==> src/rtl/seven_seg_scan_ctrl_if.sv <==
// seven_seg_scan_ctrl_if
//   Groups the control, data and display signals of the four-digit
//   7-segment scan controller into one bundle.
//
//   Signals:
//     en     : scanning enable (1 = scan the digits)
//     load   : capture request, sampled on each rising clock edge
//     data   : four hex nibbles, digit k = data[4k+3:4k], digit 0 rightmost
//     lz_en  : leading-zero blanking enable
//     bin    : registered nibble of the active digit, to the segment decoder
//     an     : registered active-low digit enables (4'b1111 = all off)
//     tick   : one-cycle pulse after each digit advance
//     pend   : a captured value is waiting for the next frame boundary
//
//   The master modport is the controlling side (drives en/load/data/lz_en).
//   The slave modport is the scan controller itself.
interface seven_seg_scan_ctrl_if;
  logic        en;
  logic        load;
  logic [15:0] data;
  logic        lz_en;
  logic [3:0]  bin;
  logic [3:0]  an;
  logic        tick;
  logic        pend;

  modport master (
    output en, load, data, lz_en,
    input  bin, an, tick, pend
  );

  modport slave (
    input  en, load, data, lz_en,
    output bin, an, tick, pend
  );
endinterface

==> src/rtl/seven_seg_scan_ctrl.sv <==
// seven_seg_scan_ctrl
//   Time-multiplexes a 16-bit value across four common-anode 7-segment
//   digits. Each digit stays lit for CLK_DIV clock cycles. New values are
//   captured into a pending register and only copied into the display
//   register when the scan wraps from digit 3 back to digit 0, so a frame
//   never shows a mix of old and new digits. Optional leading-zero blanking
//   switches off upper digits that hold only zeros.
//
//   Parameters:
//     CLK_DIV : clock cycles per digit, 2 .. 2**20
//
//   Ports:
//     clk    : single clock, rising edge
//     rst_n  : asynchronous active-low reset (release synchronised outside)
//     bus    : slave side of seven_seg_scan_ctrl_if (en, load, data, lz_en
//              in; bin, an, tick, pend out)
module seven_seg_scan_ctrl #(
  parameter int CLK_DIV = 50000
) (
  input  logic                  clk,
  input  logic                  rst_n,
  seven_seg_scan_ctrl_if.slave  bus
);

  // Counter just wide enough to hold CLK_DIV-1.
  localparam int CW = (CLK_DIV > 2) ? $clog2(CLK_DIV) : 1;
  localparam logic [CW-1:0] LAST = CW'(CLK_DIV - 1);

  logic [CW-1:0] presc;
  logic [1:0]    idx;
  logic [15:0]   disp;
  logic [15:0]   pending;
  logic          pend_q;
  logic [3:0]    bin_q;
  logic [3:0]    an_q;
  logic          tick_q;

  logic          digit_edge;
  logic          commit;
  logic [1:0]    idx_next;
  logic [15:0]   disp_next;
  logic [3:0]    bin_next;
  logic [3:0]    an_next;

  // Nibble k of a 16-bit display word.
  function automatic logic [3:0] nibble(input logic [15:0] d, input logic [1:0] k);
    logic [3:0] n;
    case (k)
      2'd0:    n = d[3:0];
      2'd1:    n = d[7:4];
      2'd2:    n = d[11:8];
      default: n = d[15:12];
    endcase
    return n;
  endfunction

  // Digit k is a leading zero when it and every digit above it are zero;
  // digit 0 is always shown so that a zero value still displays "0".
  function automatic logic is_leading_zero(input logic [15:0] d, input logic [1:0] k);
    logic z;
    case (k)
      2'd1:    z = (d[15:4] == 12'h000);
      2'd2:    z = (d[15:8] == 8'h00);
      2'd3:    z = (d[15:12] == 4'h0);
      default: z = 1'b0;
    endcase
    return z;
  endfunction

  // Work out the next digit and the value it will show. The commit point is
  // the 3->0 wrap while scanning, or any edge while scanning is disabled, so
  // that a value loaded while the display is idle is taken over at once.
  // The digit-0 nibble of a wrapping edge uses the freshly committed word.
  always_comb begin
    digit_edge = 1'b0;
    commit     = 1'b0;
    idx_next   = 2'd0;
    disp_next  = disp;
    bin_next   = 4'h0;
    an_next    = 4'b1111;

    digit_edge = bus.en && (presc == LAST);
    commit     = pend_q && ((digit_edge && (idx == 2'd3)) || !bus.en);
    idx_next   = idx + 2'd1;
    if (commit) begin
      disp_next = pending;
    end
    bin_next = nibble(disp_next, idx_next);
    if (bus.lz_en && is_leading_zero(disp_next, idx_next)) begin
      an_next = 4'b1111;
    end else begin
      an_next = ~(4'b0001 << idx_next);
    end
  end

  // All sequential state. Loading always lands in the pending register (a
  // load on a commit edge still hands the old pending word to the display,
  // so pend stays set). With scanning off the display is dark and parked on
  // digit 0; on the first enabled edge digit 0 lights again while the
  // prescaler begins its first full period.
  always_ff @(posedge clk or negedge rst_n) begin
    if (!rst_n) begin
      presc   <= '0;
      idx     <= 2'd0;
      disp    <= 16'h0000;
      pending <= 16'h0000;
      pend_q  <= 1'b0;
      bin_q   <= 4'h0;
      an_q    <= 4'b1110;
      tick_q  <= 1'b0;
    end else begin
      if (bus.load) begin
        pending <= bus.data;
        pend_q  <= 1'b1;
      end else if (commit) begin
        pend_q  <= 1'b0;
      end

      if (commit) begin
        disp <= pending;
      end

      if (!bus.en) begin
        presc  <= '0;
        idx    <= 2'd0;
        tick_q <= 1'b0;
        an_q   <= 4'b1111;
        bin_q  <= disp_next[3:0];
      end else if (digit_edge) begin
        presc  <= '0;
        idx    <= idx_next;
        tick_q <= 1'b1;
        an_q   <= an_next;
        bin_q  <= bin_next;
      end else begin
        presc  <= presc + 1'b1;
        tick_q <= 1'b0;
        if (idx == 2'd0) begin
          an_q  <= 4'b1110;
          bin_q <= disp[3:0];
        end
      end
    end
  end

  assign bus.bin  = bin_q;
  assign bus.an   = an_q;
  assign bus.tick = tick_q;
  assign bus.pend = pend_q;

endmodule

==> src/flat_wrapper.sv <==
// flat-port wrapper written by rule: the top's interface ports become plain ports
module seven_seg_scan_ctrl_flat 
#(
  parameter int CLK_DIV = 50000
)
  (clk, rst_n, bus_en, bus_load, bus_data, bus_lz_en, bus_bin, bus_an, bus_tick, bus_pend);
  seven_seg_scan_ctrl_if bus_i ();
  input  logic clk;
  input  logic rst_n;
  input wire logic [$bits(bus_i.en)-1:0] bus_en;
  input wire logic [$bits(bus_i.load)-1:0] bus_load;
  input wire logic [$bits(bus_i.data)-1:0] bus_data;
  input wire logic [$bits(bus_i.lz_en)-1:0] bus_lz_en;
  output wire logic [$bits(bus_i.bin)-1:0] bus_bin;
  output wire logic [$bits(bus_i.an)-1:0] bus_an;
  output wire logic [$bits(bus_i.tick)-1:0] bus_tick;
  output wire logic [$bits(bus_i.pend)-1:0] bus_pend;
  assign bus_i.en = bus_en;
  assign bus_i.load = bus_load;
  assign bus_i.data = bus_data;
  assign bus_i.lz_en = bus_lz_en;
  assign bus_bin = bus_i.bin;
  assign bus_an = bus_i.an;
  assign bus_tick = bus_i.tick;
  assign bus_pend = bus_i.pend;
  seven_seg_scan_ctrl #(.CLK_DIV(CLK_DIV)) u_core (.clk(clk), .rst_n(rst_n), .bus(bus_i));
endmodule
==> config.mk <==
export PLATFORM = ihp-sg13g2
export DESIGN_NAME = seven_seg_scan_ctrl_flat
export DESIGN_NICKNAME = d
export VERILOG_FILES = /design/src/rtl/seven_seg_scan_ctrl_if.sv /design/src/rtl/seven_seg_scan_ctrl.sv /design/src/flat_wrapper.sv
export SDC_FILE = /design/constraint.sdc
export NUM_CORES = 1
export LEC_CHECK = 0
export ABC_AREA = 1
export ABC_CLOCK_PERIOD_IN_PS = 1700
export BUFFER_PORTS_ARGS = -buffer_cell sg13g2_buf_2
export CAP_MARGIN = 20
export CORE_ASPECT_RATIO = 0.7
export CORE_UTILIZATION = 35
export CTS_BUF_LIST = sg13g2_buf_16
export CTS_CLUSTER_DIAMETER = 100
export DETAILED_ROUTE_END_ITERATION = 8
export GPL_ROUTABILITY_DRIVEN = 0
export PLACE_DENSITY = 0.58
export SYNTH_ARGS = -nofsm -noshare
export SYNTH_HDL_FRONTEND = slang
export SYNTH_SLANG_ARGS = --single-unit
==> constraint.sdc <==
create_clock -name clk -period 1.7 [get_ports clk]
set_input_delay 0.34 -clock clk [delete_from_list [all_inputs] [get_ports clk]]
set_output_delay 0.34 -clock clk [all_outputs]
set_load 0.05 [all_outputs]
==> impl_metrics.env, run 1 <==
export IMPL_cp_end_kind="flop"
export IMPL_multi_input_area_mm2=0.00175
export IMPL_crit_arrival_ps=1630
export IMPL_clockRootBuffer="buf_16"
export IMPL_via_per_inst=5.60
export IMPL_cellPowerDensity_mw_per_mm2=683
export IMPL_finClkSkew_ps=6.44
export IMPL_grt_start_max_net_pins=17
export IMPL_core_rowCount=26
export IMPL_r2r_cells=16
export IMPL_routed_wl_mm=8.61
export IMPL_first_global_vias=2355
export IMPL_min_from="u_core.presc[0]"
export IMPL_drc_errors=0
export IMPL_violations="max-fanout violations"
export IMPL_die_w_um=178
export IMPL_worst_slew_pin_slew_ps=384
export IMPL_vias=2155
export IMPL_cts_num_sinks=60
export IMPL_p_leak_nw=520
export IMPL_cp_common_cell="nand2_2"
export IMPL_antenna_found_initial=0
export IMPL_placed_cells=361
export IMPL_setup_viol=0
export IMPL_nWellTaps=0
export IMPL_cp_num_buf_inv=2
export IMPL_cpPeakStageDelay_ps=190
export IMPL_ys_warnings_count=1
export IMPL_cpMaxStageDelayCell="dfrbpq_1"
export IMPL_synth_cells=308
export IMPL_start_kind="flop"
export IMPL_max_cap_viol_count=0
export IMPL_period_share_pct=90.5
export IMPL_cts_made_buffers=17
export IMPL_grtUsageTotal_pct=5.31
export IMPL_antenna_cells=0
export IMPL_slew_viol_final=0
export IMPL_start_util_pct=35.6
export IMPL_final_nets=404
export IMPL_critPathKind="reg2reg"
export IMPL_hold_violations=0
export IMPL_post_drt_wl_per_cell_um=22.4
export IMPL_io_pins=31
export IMPL_ys_types=23
export IMPL_setup_ws_ps=162
export IMPL_fill_cells=839
export IMPL_dieArea_mm2=0.0239
export IMPL_critPathTopFamily="simple AND/OR/NAND/NOR gates"
export IMPL_first_pass_iters=4
export IMPL_r2r_slack_ps=160
export IMPL_r2r_end="u_core.bus.an[2]"
export IMPL_hold_end="u_core.presc[0]"
export IMPL_clock_latency_ps=210
export IMPL_hold_ws_ps=262
export IMPL_fin_util_pct=44.9
export IMPL_min_path_cells=1
export IMPL_grt_pass1_wl_mm=13.9
export IMPL_synth_nets=329
export IMPL_dpl_cell_area_mm2=0.00543
export IMPL_fin_crit_ps=1540
export IMPL_final_cells=385
export IMPL_path_cells="nand2_2, nor2b_2, nand2_2, nor2_2, nand3_1, nand2_2, nand2_2, buf_8, buf_1, o21ai_1, nor2_1, nand2_1, nand2_1, nand3_1, nand3_1, nand2_1"
export IMPL_required_ps=1790
export IMPL_drt_initial_drc_count=64
export IMPL_finalSetupTns_ps=0
export IMPL_dp_hpwl_mm=6.60
export IMPL_grt_overflow=0
export IMPL_postLayoutCellArea_mm2=0.00627
export IMPL_hold_path_class="reg2reg"
export IMPL_synth_seq_cells=60
export IMPL_post_place_ws_ps=50.5
export IMPL_drv_fanout=1
export IMPL_ir_drop_uv=4860
export IMPL_relSlewSlack_pct=84.7
export IMPL_htree_levels=4
export IMPL_fp_coreArea_mm2=0.0140
export IMPL_grt_setup_unrepaired="false"
export IMPL_area_growth_synth_to_final_pct=26.0
export IMPL_r2r_start="u_core.presc[1]"
export IMPL_max_freq_ghz=0.650
export IMPL_netlist_area_mm2=0.00498
export IMPL_fin_total_pwr_mw=4.28
export IMPL_drive_gt1_share_pct=17.7
export IMPL_die_h_um=135
export IMPL_cts_tree="built"
export IMPL_clock_path_buffers=2
export IMPL_synth_seq_area_share_pct=59.1
export IMPL_path_max_fanout=8
export IMPL_outcome="finished, violations left"
export IMPL_seq_area_mm2=0.00294
export IMPL_cts_clk_slew_worst_paths_ps=20
export IMPL_ant_nets=0
export IMPL_syn_avg_cell_area_um2=16.2
export IMPL_numPortBuffers=30
## final cells by class
| cell class | count | share of cell area [%] |
|---|---|---|
| sequential | 60 | 46.9 |
| inverter | 44 | 3.82 |
| clock inverter | 4 | 0.347 |
| multi-input combinational | 196 | 28.0 |
| timing repair buffer | 64 | 8.68 |
| clock buffer | 17 | 12.3 |
## layer usage
| metal | wire length, µm | up-vias | GRT usage (%) |
|---|---|---|---|
| Metal1 | - | 1192 | - |
| Metal4 | 111 | 0 | 0 |
| Metal5 | 0 | - | 0 |
| Metal3 | 4670 | 13 | 10.5 |
| Metal2 | 3830 | 950 | 10.7 |
## logic make-up (layout without fill, tap and decap cells)
group | after synthesis | after routing | share of synthesized area (%)
multiplexers | 6 | 6 | 2.19
buffers and inverters | 52 | 129 | 6.16
AND/OR/NAND/NOR | 143 | 143 | 23.6
AO/OA/AOI/OAI | 47 | 47 | 9.01
flip-flops | 60 | 60 | 59.1
## flip-flops by register name, indices dropped and copies added, names as in the netlist
name / cells
u_core.pending: 16
u_core.bus.an: 4
u_core.idx: 2
u_core.bus.tick: 1
u_core.bus.bin: 4
u_core.presc: 16
u_core.disp: 16
u_core.bus.pend: 1
## worst max path at each step
| stage | start | endpoint | slack [ps] | cells after the start |
|---|---|---|---|---|
| 2_1_floorplan | bus_en | u_core.bus.an[1] | 220 | 12 |
| 3_5_place_dp | bus_en | u_core.bus.an[1] | 50 | 15 |
| 4_1_cts | u_core.presc[0] | u_core.presc[14] | 90 | 14 |
| 5_1_grt | u_core.presc[0] | u_core.bus.an[2] | 7 | 16 |
| 6_report | u_core.presc[1] | u_core.bus.an[2] | 160 | 16 |
| 3_3_place_gp | bus_en | u_core.bus.an[1] | 60 | 15 |
## synthesized netlist by cell type
cell type	number	share of area (%)
and2_1	1	0.18
dfrbpq_1	60	59
nor2_1	36	5.3
a22oi_1	4	0.87
nor3_1	15	2.7
nor2_2	2	0.44
a21oi_1	13	2.4
nor4_1	1	0.22
inv_1	44	4.8
nand3_1	14	2.6
nor2b_2	2	0.51
nand2b_1	3	0.55
nand4_1	2	0.44
buf_1	6	0.88
buf_2	1	0.18
nand2_2	4	0.88
buf_4	1	0.29
nor3_2	3	0.98
nor2b_1	2	0.36
a21o_1	4	1.0
mux2_1	6	2.2
nand2_1	58	8.5
o21ai_1	26	4.7
## placed cells by master, fill, tap and decap left out
master    netlist  final
inv_1          44     48
nand4_1         2      2
a21oi_2         0      1
and2_1          1      1
buf_2           1     31
buf_8           0      1
a21o_1          4      4
nand3_1        14     14
buf_4           1      1
a22oi_1         4      4
nor2b_1         2      2
nor3_2          3      3
dfrbpq_1       60     59
dfrbpq_2        0      1
nor2_2          2      3
nor2b_2         2      2
mux2_1          6      6
nor3_1         15     15
nor4_1          1      1
nor2_1         36     35
nand2_1        58     54
a21oi_1        13     12
buf_16          0     17
nand2b_1        3      3
nand2_2         4      8
buf_1           6     31
o21ai_1        26     26
## report_power, final
group / total, mW / internal [mW] / switching (mW)
Clock: 1.97 / 1.45 / 0.522
Combinational: 0.244 / 0.0896 / 0.154
Sequential: 2.07 / 2.04 / 0.0302
## repair_timing
action,4_1_cts,5_1_grt
setup endpoints to repair,0,8
hold buffers,0,0
gates resized for setup,0,8
setup buffers,0,3
No activity file was read; power rests on OpenSTA's default activity.
==> inputs of run 2 (changes only) <==
--- a/config.mk
+++ b/config.mk
@@ -10,12 +10,12 @@
 export BUFFER_PORTS_ARGS = -buffer_cell sg13g2_buf_2
 export CAP_MARGIN = 20
 export CORE_ASPECT_RATIO = 0.7
-export CORE_UTILIZATION = 35
+export CORE_UTILIZATION = 25
 export CTS_BUF_LIST = sg13g2_buf_16
 export CTS_CLUSTER_DIAMETER = 100
 export DETAILED_ROUTE_END_ITERATION = 8
 export GPL_ROUTABILITY_DRIVEN = 0
-export PLACE_DENSITY = 0.58
+export PLACE_DENSITY = 0.46
 export SYNTH_ARGS = -nofsm -noshare
 export SYNTH_HDL_FRONTEND = slang
 export SYNTH_SLANG_ARGS = --single-unit
==> impl_metrics.env, run 2 (synthesized netlist as in run 1, its figures left out) <==
export IMPL_ir_drop_uv=11500
export IMPL_drc_errors=0
export IMPL_cpMaxStageDelayCell="dfrbpq_2"
export IMPL_dieArea_mm2=0.0312
export IMPL_hold_path_class="reg2reg"
export IMPL_hold_ws_ps=291
export IMPL_io_pins=31
export IMPL_seq_area_mm2=0.00294
export IMPL_numPortBuffers=30
export IMPL_die_w_um=204
export IMPL_cp_num_buf_inv=4
export IMPL_crit_arrival_ps=1700
export IMPL_clock_latency_ps=210
export IMPL_fin_total_pwr_mw=4.32
export IMPL_path_cells="nand2_2, nor2b_2, nand2_2, nor2_2, nand3_1, nand2_2, nand2_2, buf_8, buf_8, buf_2, o21ai_1, buf_2, nand2_2, nand2_2, o21ai_1, a22oi_1"
export IMPL_fp_coreArea_mm2=0.0191
export IMPL_hold_violations=0
export IMPL_routed_wl_mm=9.70
export IMPL_die_h_um=153
export IMPL_slew_viol_final=0
export IMPL_antenna_cells=0
export IMPL_max_cap_viol_count=0
export IMPL_p_clk_share_pct=45.3
export IMPL_p_leak_nw=824
export IMPL_grt_start_max_net_pins=17
export IMPL_outcome="finished, violations left"
export IMPL_largestRegisters="u_core.disp x16, u_core.pending x16, u_core.presc x16"
export IMPL_cts_made_buffers=17
export IMPL_cts_tree="built"
export IMPL_cp_common_cell="nand2_2"
export IMPL_ant_nets=0
export IMPL_setup_viol=0
export IMPL_path_max_fanout=8
export IMPL_grt_pass1_wl_mm=15.3
export IMPL_cellPowerDensity_mw_per_mm2=660
export IMPL_critPathKind="reg2reg"
export IMPL_required_ps=1780
export IMPL_nWellTaps=0
export IMPL_combPwrFrac_pct=6.7
export IMPL_fill_cells=1236
export IMPL_cts_num_sinks=60
export IMPL_drv_fanout=1
export IMPL_via_per_inst=5.48
export IMPL_cp_end_kind="flop"
export IMPL_grt_setup_unrepaired="true"
export IMPL_cts_clk_slew_worst_paths_ps=20
export IMPL_dp_hpwl_mm=7.62
export IMPL_grt_overflow=0
export IMPL_clockRootBuffer="buf_16"
export IMPL_area_growth_synth_to_final_pct=31.4
export IMPL_p_int_mw=3.60
export IMPL_pwr_share_seq_pct=48.0
export IMPL_switching_power_uw=713
export IMPL_fin_crit_ps=1620
export IMPL_antenna_found_initial=0
export IMPL_dpl_cell_area_mm2=0.00552
export IMPL_first_pass_iters=4
export IMPL_post_drt_wl_per_cell_um=23.9
export IMPL_period_share_pct=95.3
export IMPL_finClkSkew_ps=4.78
export IMPL_clock_path_buffers=2
export IMPL_r2r_slack_ps=80
export IMPL_final_common_cell="dfrbpq_1"
export IMPL_relSlewSlack_pct=88.6
export IMPL_final_nets=425
export IMPL_start_kind="flop"
export IMPL_violations="max-fanout violations"
export IMPL_cpPeakStageDelay_ps=190
export IMPL_first_global_vias=2470
export IMPL_core_rowCount=30
export IMPL_start_util_pct=26.1
export IMPL_layout_common_cells="dfrbpq_1 (57), nand2_1 (50), inv_1 (48)"
export IMPL_drt_initial_drc_count=63
export IMPL_max_freq_ghz=0.617
export IMPL_multi_input_area_mm2=0.00179
export IMPL_vias=2225
export IMPL_postLayoutCellArea_mm2=0.00654
export IMPL_grtUsageTotal_pct=4.42
export IMPL_drive_gt1_share_pct=20.7
export IMPL_htree_levels=4
export IMPL_swShare_pct=16.5
export IMPL_critPathTopFamily="simple AND/OR/NAND/NOR gates"
export IMPL_worst_slew_pin_slew_ps=285
==> run 2: metrics by stage <==
step | setup slack, ps | instances | utilization [%] | setup TNS (ps)
after global routing | -37.5 | 406 | 34.3 | -163
after global placement | -23.9 | 371 | 29.0 | -67.1
after CTS | 49.5 | 392 | 33.1 | 0
after floorplan | 224 | 308 | - | 0
after detailed placement | -28.1 | 371 | 29.0 | -67.3
final | 79.3 | 406 | 34.3 | 0
==> run 2: repair_timing <==
item / 4_1_cts / 5_1_grt
setup buffers: 0 / 14
endpoints found under the setup margin: 0 / 10
hold buffers: 0 / 0
resized for setup: 0 / 26
==> run 2: power groups by stage <==
| stage | sequential [mW] | combinational (mW) | clock, mW |
|---|---|---|---|
| floorplan | 2.10 | 0.117 | 0 |
| global route | 2.08 | 0.320 | 2.05 |
| finish | 2.07 | 0.287 | 1.96 |
| global placement | 2.09 | 0.257 | 0 |
| detailed placement | 2.09 | 0.257 | 0 |
| CTS | 2.07 | 0.259 | 1.99 |
==> run 2: metal layers <==
metal	track usage [%]	wire, µm	vias up
Metal2	8.50	4270	985
Metal4	0	48	0
Metal1	-	-	1229
Metal5	0	0	-
Metal3	9.04	5380	11
==> run 2: worst paths after layout <==
check	startpoint	to	cells past startpoint
min in group asynchronous	rst_n	u_core.presc[15]	1
max in group asynchronous	rst_n	u_core.bus.bin[2]	3
min	u_core.bus.an[2]	u_core.bus.an[2]	2
max reg2reg	u_core.presc[0]	u_core.bus.bin[2]	16
max	u_core.presc[0]	u_core.bus.bin[2]	16
min reg2reg	u_core.bus.an[2]	u_core.bus.an[2]	2
==> run 2: area by class of cell <==
type / count / area share (%)
clock buffers: 17 / 11.8
clock inverters: 4 / 0.333
multi-input cells: 196 / 27.3
inverters: 44 / 3.66
flip-flops and latches: 60 / 45.0
repair buffers: 85 / 11.9
==> run 2: worst reg2reg max path: cells and delay by family, from the launching register on <==
kind / cells / stage delay (ps)
simple gates: 9 / 650
buf+inv: 4 / 390
compound gates: 3 / 260
flops: 1 / 190
==> inputs of run 3 (changes only) <==
--- a/config.mk
+++ b/config.mk
@@ -10,6 +10,7 @@
 export BUFFER_PORTS_ARGS = -buffer_cell sg13g2_buf_2
 export CAP_MARGIN = 20
 export CORE_ASPECT_RATIO = 0.7
+export CORE_MARGIN = 22
 export CORE_UTILIZATION = 25
 export CTS_BUF_LIST = sg13g2_buf_16
 export CTS_CLUSTER_DIAMETER = 100
==> impl_metrics.env, run 3 (synthesized netlist as in run 1, its figures left out) <==
export IMPL_cpPeakStageDelay_ps=190
export IMPL_die_h_um=162
export IMPL_critPathLaunch="u_core.presc[1]"
export IMPL_clockRootBuffer="buf_16"
export IMPL_post_place_ws_ps=13.5
export IMPL_clock_path_buffers=2
export IMPL_critPathTopFamily="simple AND/OR/NAND/NOR gates"
export IMPL_swShare_pct=16.7
export IMPL_path_max_fanout=7
export IMPL_outcome="finished, violations left"
export IMPL_cellPowerDensity_mw_per_mm2=675
export IMPL_hold_violations=0
export IMPL_p_int_mw=3.58
export IMPL_drv_fanout=1
export IMPL_antenna_found_initial=0
export IMPL_dpl_cell_area_mm2=0.00547
export IMPL_pwr_share_seq_pct=48.2
export IMPL_slew_viol_final=0
export IMPL_r2r_end="u_core.bus.an[1]"
export IMPL_die_w_um=213
export IMPL_cts_tree="built"
export IMPL_finClkSkew_ps=7.66
export IMPL_period_share_pct=93.3
export IMPL_max_freq_ghz=0.630
export IMPL_drc_errors=0
export IMPL_cp_end_kind="flop"
export IMPL_nWellTaps=0
export IMPL_required_ps=1800
export IMPL_min_from="bus_data[3]"
export IMPL_hold_path_class="in2reg"
export IMPL_via_per_inst=5.56
export IMPL_vias=2200
export IMPL_cts_clk_slew_worst_paths_ps=20
export IMPL_antenna_cells=0
export IMPL_worst_slew_pin_slew_ps=293
export IMPL_drt_initial_drc_count=50
export IMPL_area_growth_synth_to_final_pct=28.2
export IMPL_grt_start_max_net_pins=17
export IMPL_fin_crit_ps=1590
export IMPL_cp_common_cell="nand2_2"
export IMPL_p_leak_nw=871
export IMPL_core_rowCount=31
export IMPL_wl_metal4_um=75
export IMPL_postLayoutCellArea_mm2=0.00638
export IMPL_hold_end="u_core.pending[3]"
export IMPL_setup_viol=0
export IMPL_largestRegisters="u_core.disp x16, u_core.pending x16, u_core.presc x16"
export IMPL_combPwrFrac_pct=6.0
export IMPL_hold_ws_ps=287
export IMPL_final_nets=415
export IMPL_r2r_cells=15
export IMPL_cp_num_buf_inv=2
export IMPL_relSlewSlack_pct=88.3
export IMPL_start_kind="flop"
export IMPL_violations="max-fanout violations"
export IMPL_grt_pass1_wl_mm=15.0
export IMPL_dp_hpwl_mm=7.50
export IMPL_switching_power_uw=719
export IMPL_dieArea_mm2=0.0344
export IMPL_final_common_cell="dfrbpq_1"
export IMPL_routedLengthmetal2_mm=4.37
export IMPL_grt_overflow=0
export IMPL_cpMaxStageDelayCell="dfrbpq_2"
export IMPL_setup_ws_ps=114
export IMPL_start_util_pct=25.2
export IMPL_ant_nets=0
export IMPL_min_path_cells=3
export IMPL_grt_setup_unrepaired="true"
export IMPL_max_cap_viol_count=0
export IMPL_numPortBuffers=30
export IMPL_grtUsageTotal_pct=4.04
export IMPL_cts_num_sinks=60
export IMPL_critPathKind="reg2reg"
export IMPL_path_cells="nand2_2, nor2b_2, nand2_2, nor2_2, nand3_1, nand2_2, nand2_2, buf_8, buf_1, a21oi_1, nand2_1, nor3_2, nand3_1, nand3_1, nand2_1"
export IMPL_fp_coreArea_mm2=0.0197
export IMPL_clock_latency_ps=220
export IMPL_wl_metal3_mm=5.21
export IMPL_routed_wl_mm=9.66
export IMPL_r2r_start="u_core.presc[1]"
export IMPL_cts_made_buffers=17
export IMPL_first_global_vias=2446
export IMPL_first_pass_iters=4
export IMPL_layout_common_cells="dfrbpq_1 (56), nand2_1 (55), inv_1 (47)"
export IMPL_htree_levels=4
export IMPL_io_pins=31
export IMPL_crit_arrival_ps=1680
export IMPL_r2r_slack_ps=110
export IMPL_ir_drop_uv=8110
export IMPL_drive_gt1_share_pct=19.2
export IMPL_post_drt_wl_per_cell_um=24.4
export IMPL_p_clk_share_pct=45.9
run 3: cell types whose count changed in the layout (fill, tap and decap cells not counted), moves of 3 or more:
| cell | before | now |
|---|---|---|
| nand2_2 | 12 | 7 |
| nand2_1 | 50 | 55 |
| buf_1 | 46 | 39 |
| a21oi_2 | 3 | 0 |
| buf_8 | 6 | 2 |
| a21oi_1 | 10 | 13 |
run 3: worst max-delay path by stage:
stage / endpoint / slack (ps) / cells after the start
6_report: u_core.bus.an[1] / 110 / 15
5_1_grt: u_core.bus.an[2] / -20 / 17
4_1_cts: u_core.bus.an[1] / 60 / 16
3_5_place_dp: u_core.bus.an[1] / 10 / 15
3_3_place_gp: u_core.bus.bin[3] / 30 / 13
2_1_floorplan: u_core.bus.an[1] / 220 / 12
run 3: final cells by class:
class	count	area, µm²
clock buffer	17	771
clock inverter	4	21.8
fill	1313	13400
inverter	44	241
multi-input combinational	196	1750
sequential	60	2950
timing repair buffer	75	644
run 3: power groups by stage:
stage / Combinational (mW) / Clock [mW] / Sequential, mW
finish: 0.256 / 1.97 / 2.07
global route: 0.287 / 2.06 / 2.08
CTS: 0.253 / 2.00 / 2.07
detailed placement: 0.251 / 0 / 2.09
global placement: 0.249 / 0 / 2.09
floorplan: 0.117 / 0 / 2.10
run 3: timing repair:
action                                  in CTS  in global routing
gates resized for setup                      0                 13
setup buffers                                0                 10
hold buffers                                 0                  0
endpoints found under the setup margin       0                  9
run 3: layer usage:
layer	vias up	global-route usage (%)	share of wire (%)
Metal5	-	0	0
Metal4	0	0	0.78
Metal3	10	7.71	54
Metal2	972	8.49	45
Metal1	1218	-	-
run 3: stage by stage:
| step | total power [mW] | utilization (%) | setup TNS, ps | cells |
|---|---|---|---|---|
| after floorplan | 2.22 | - | 0 | 308 |
| after global placement | 2.34 | 27.7 | 0 | 365 |
| after detailed placement | 2.34 | 27.7 | 0 | 365 |
| after CTS | 4.33 | 31.7 | 0 | 386 |
| after global routing | 4.43 | 32.3 | -38.0 | 396 |
| final | 4.30 | 32.3 | 0 | 396 |
run 3: worst reg2reg max path, stage delays in order (launching register included):
cell	delay (ps)
dfrbpq_2	190
nand2_2	60
nor2b_2	80
nand2_2	110
nor2_2	80
nand3_1	100
nand2_2	50
nand2_2	100
buf_8	120
buf_1	70
a21oi_1	100
nand2_1	80
nor3_2	100
nand3_1	120
nand3_1	60
nand2_1	50
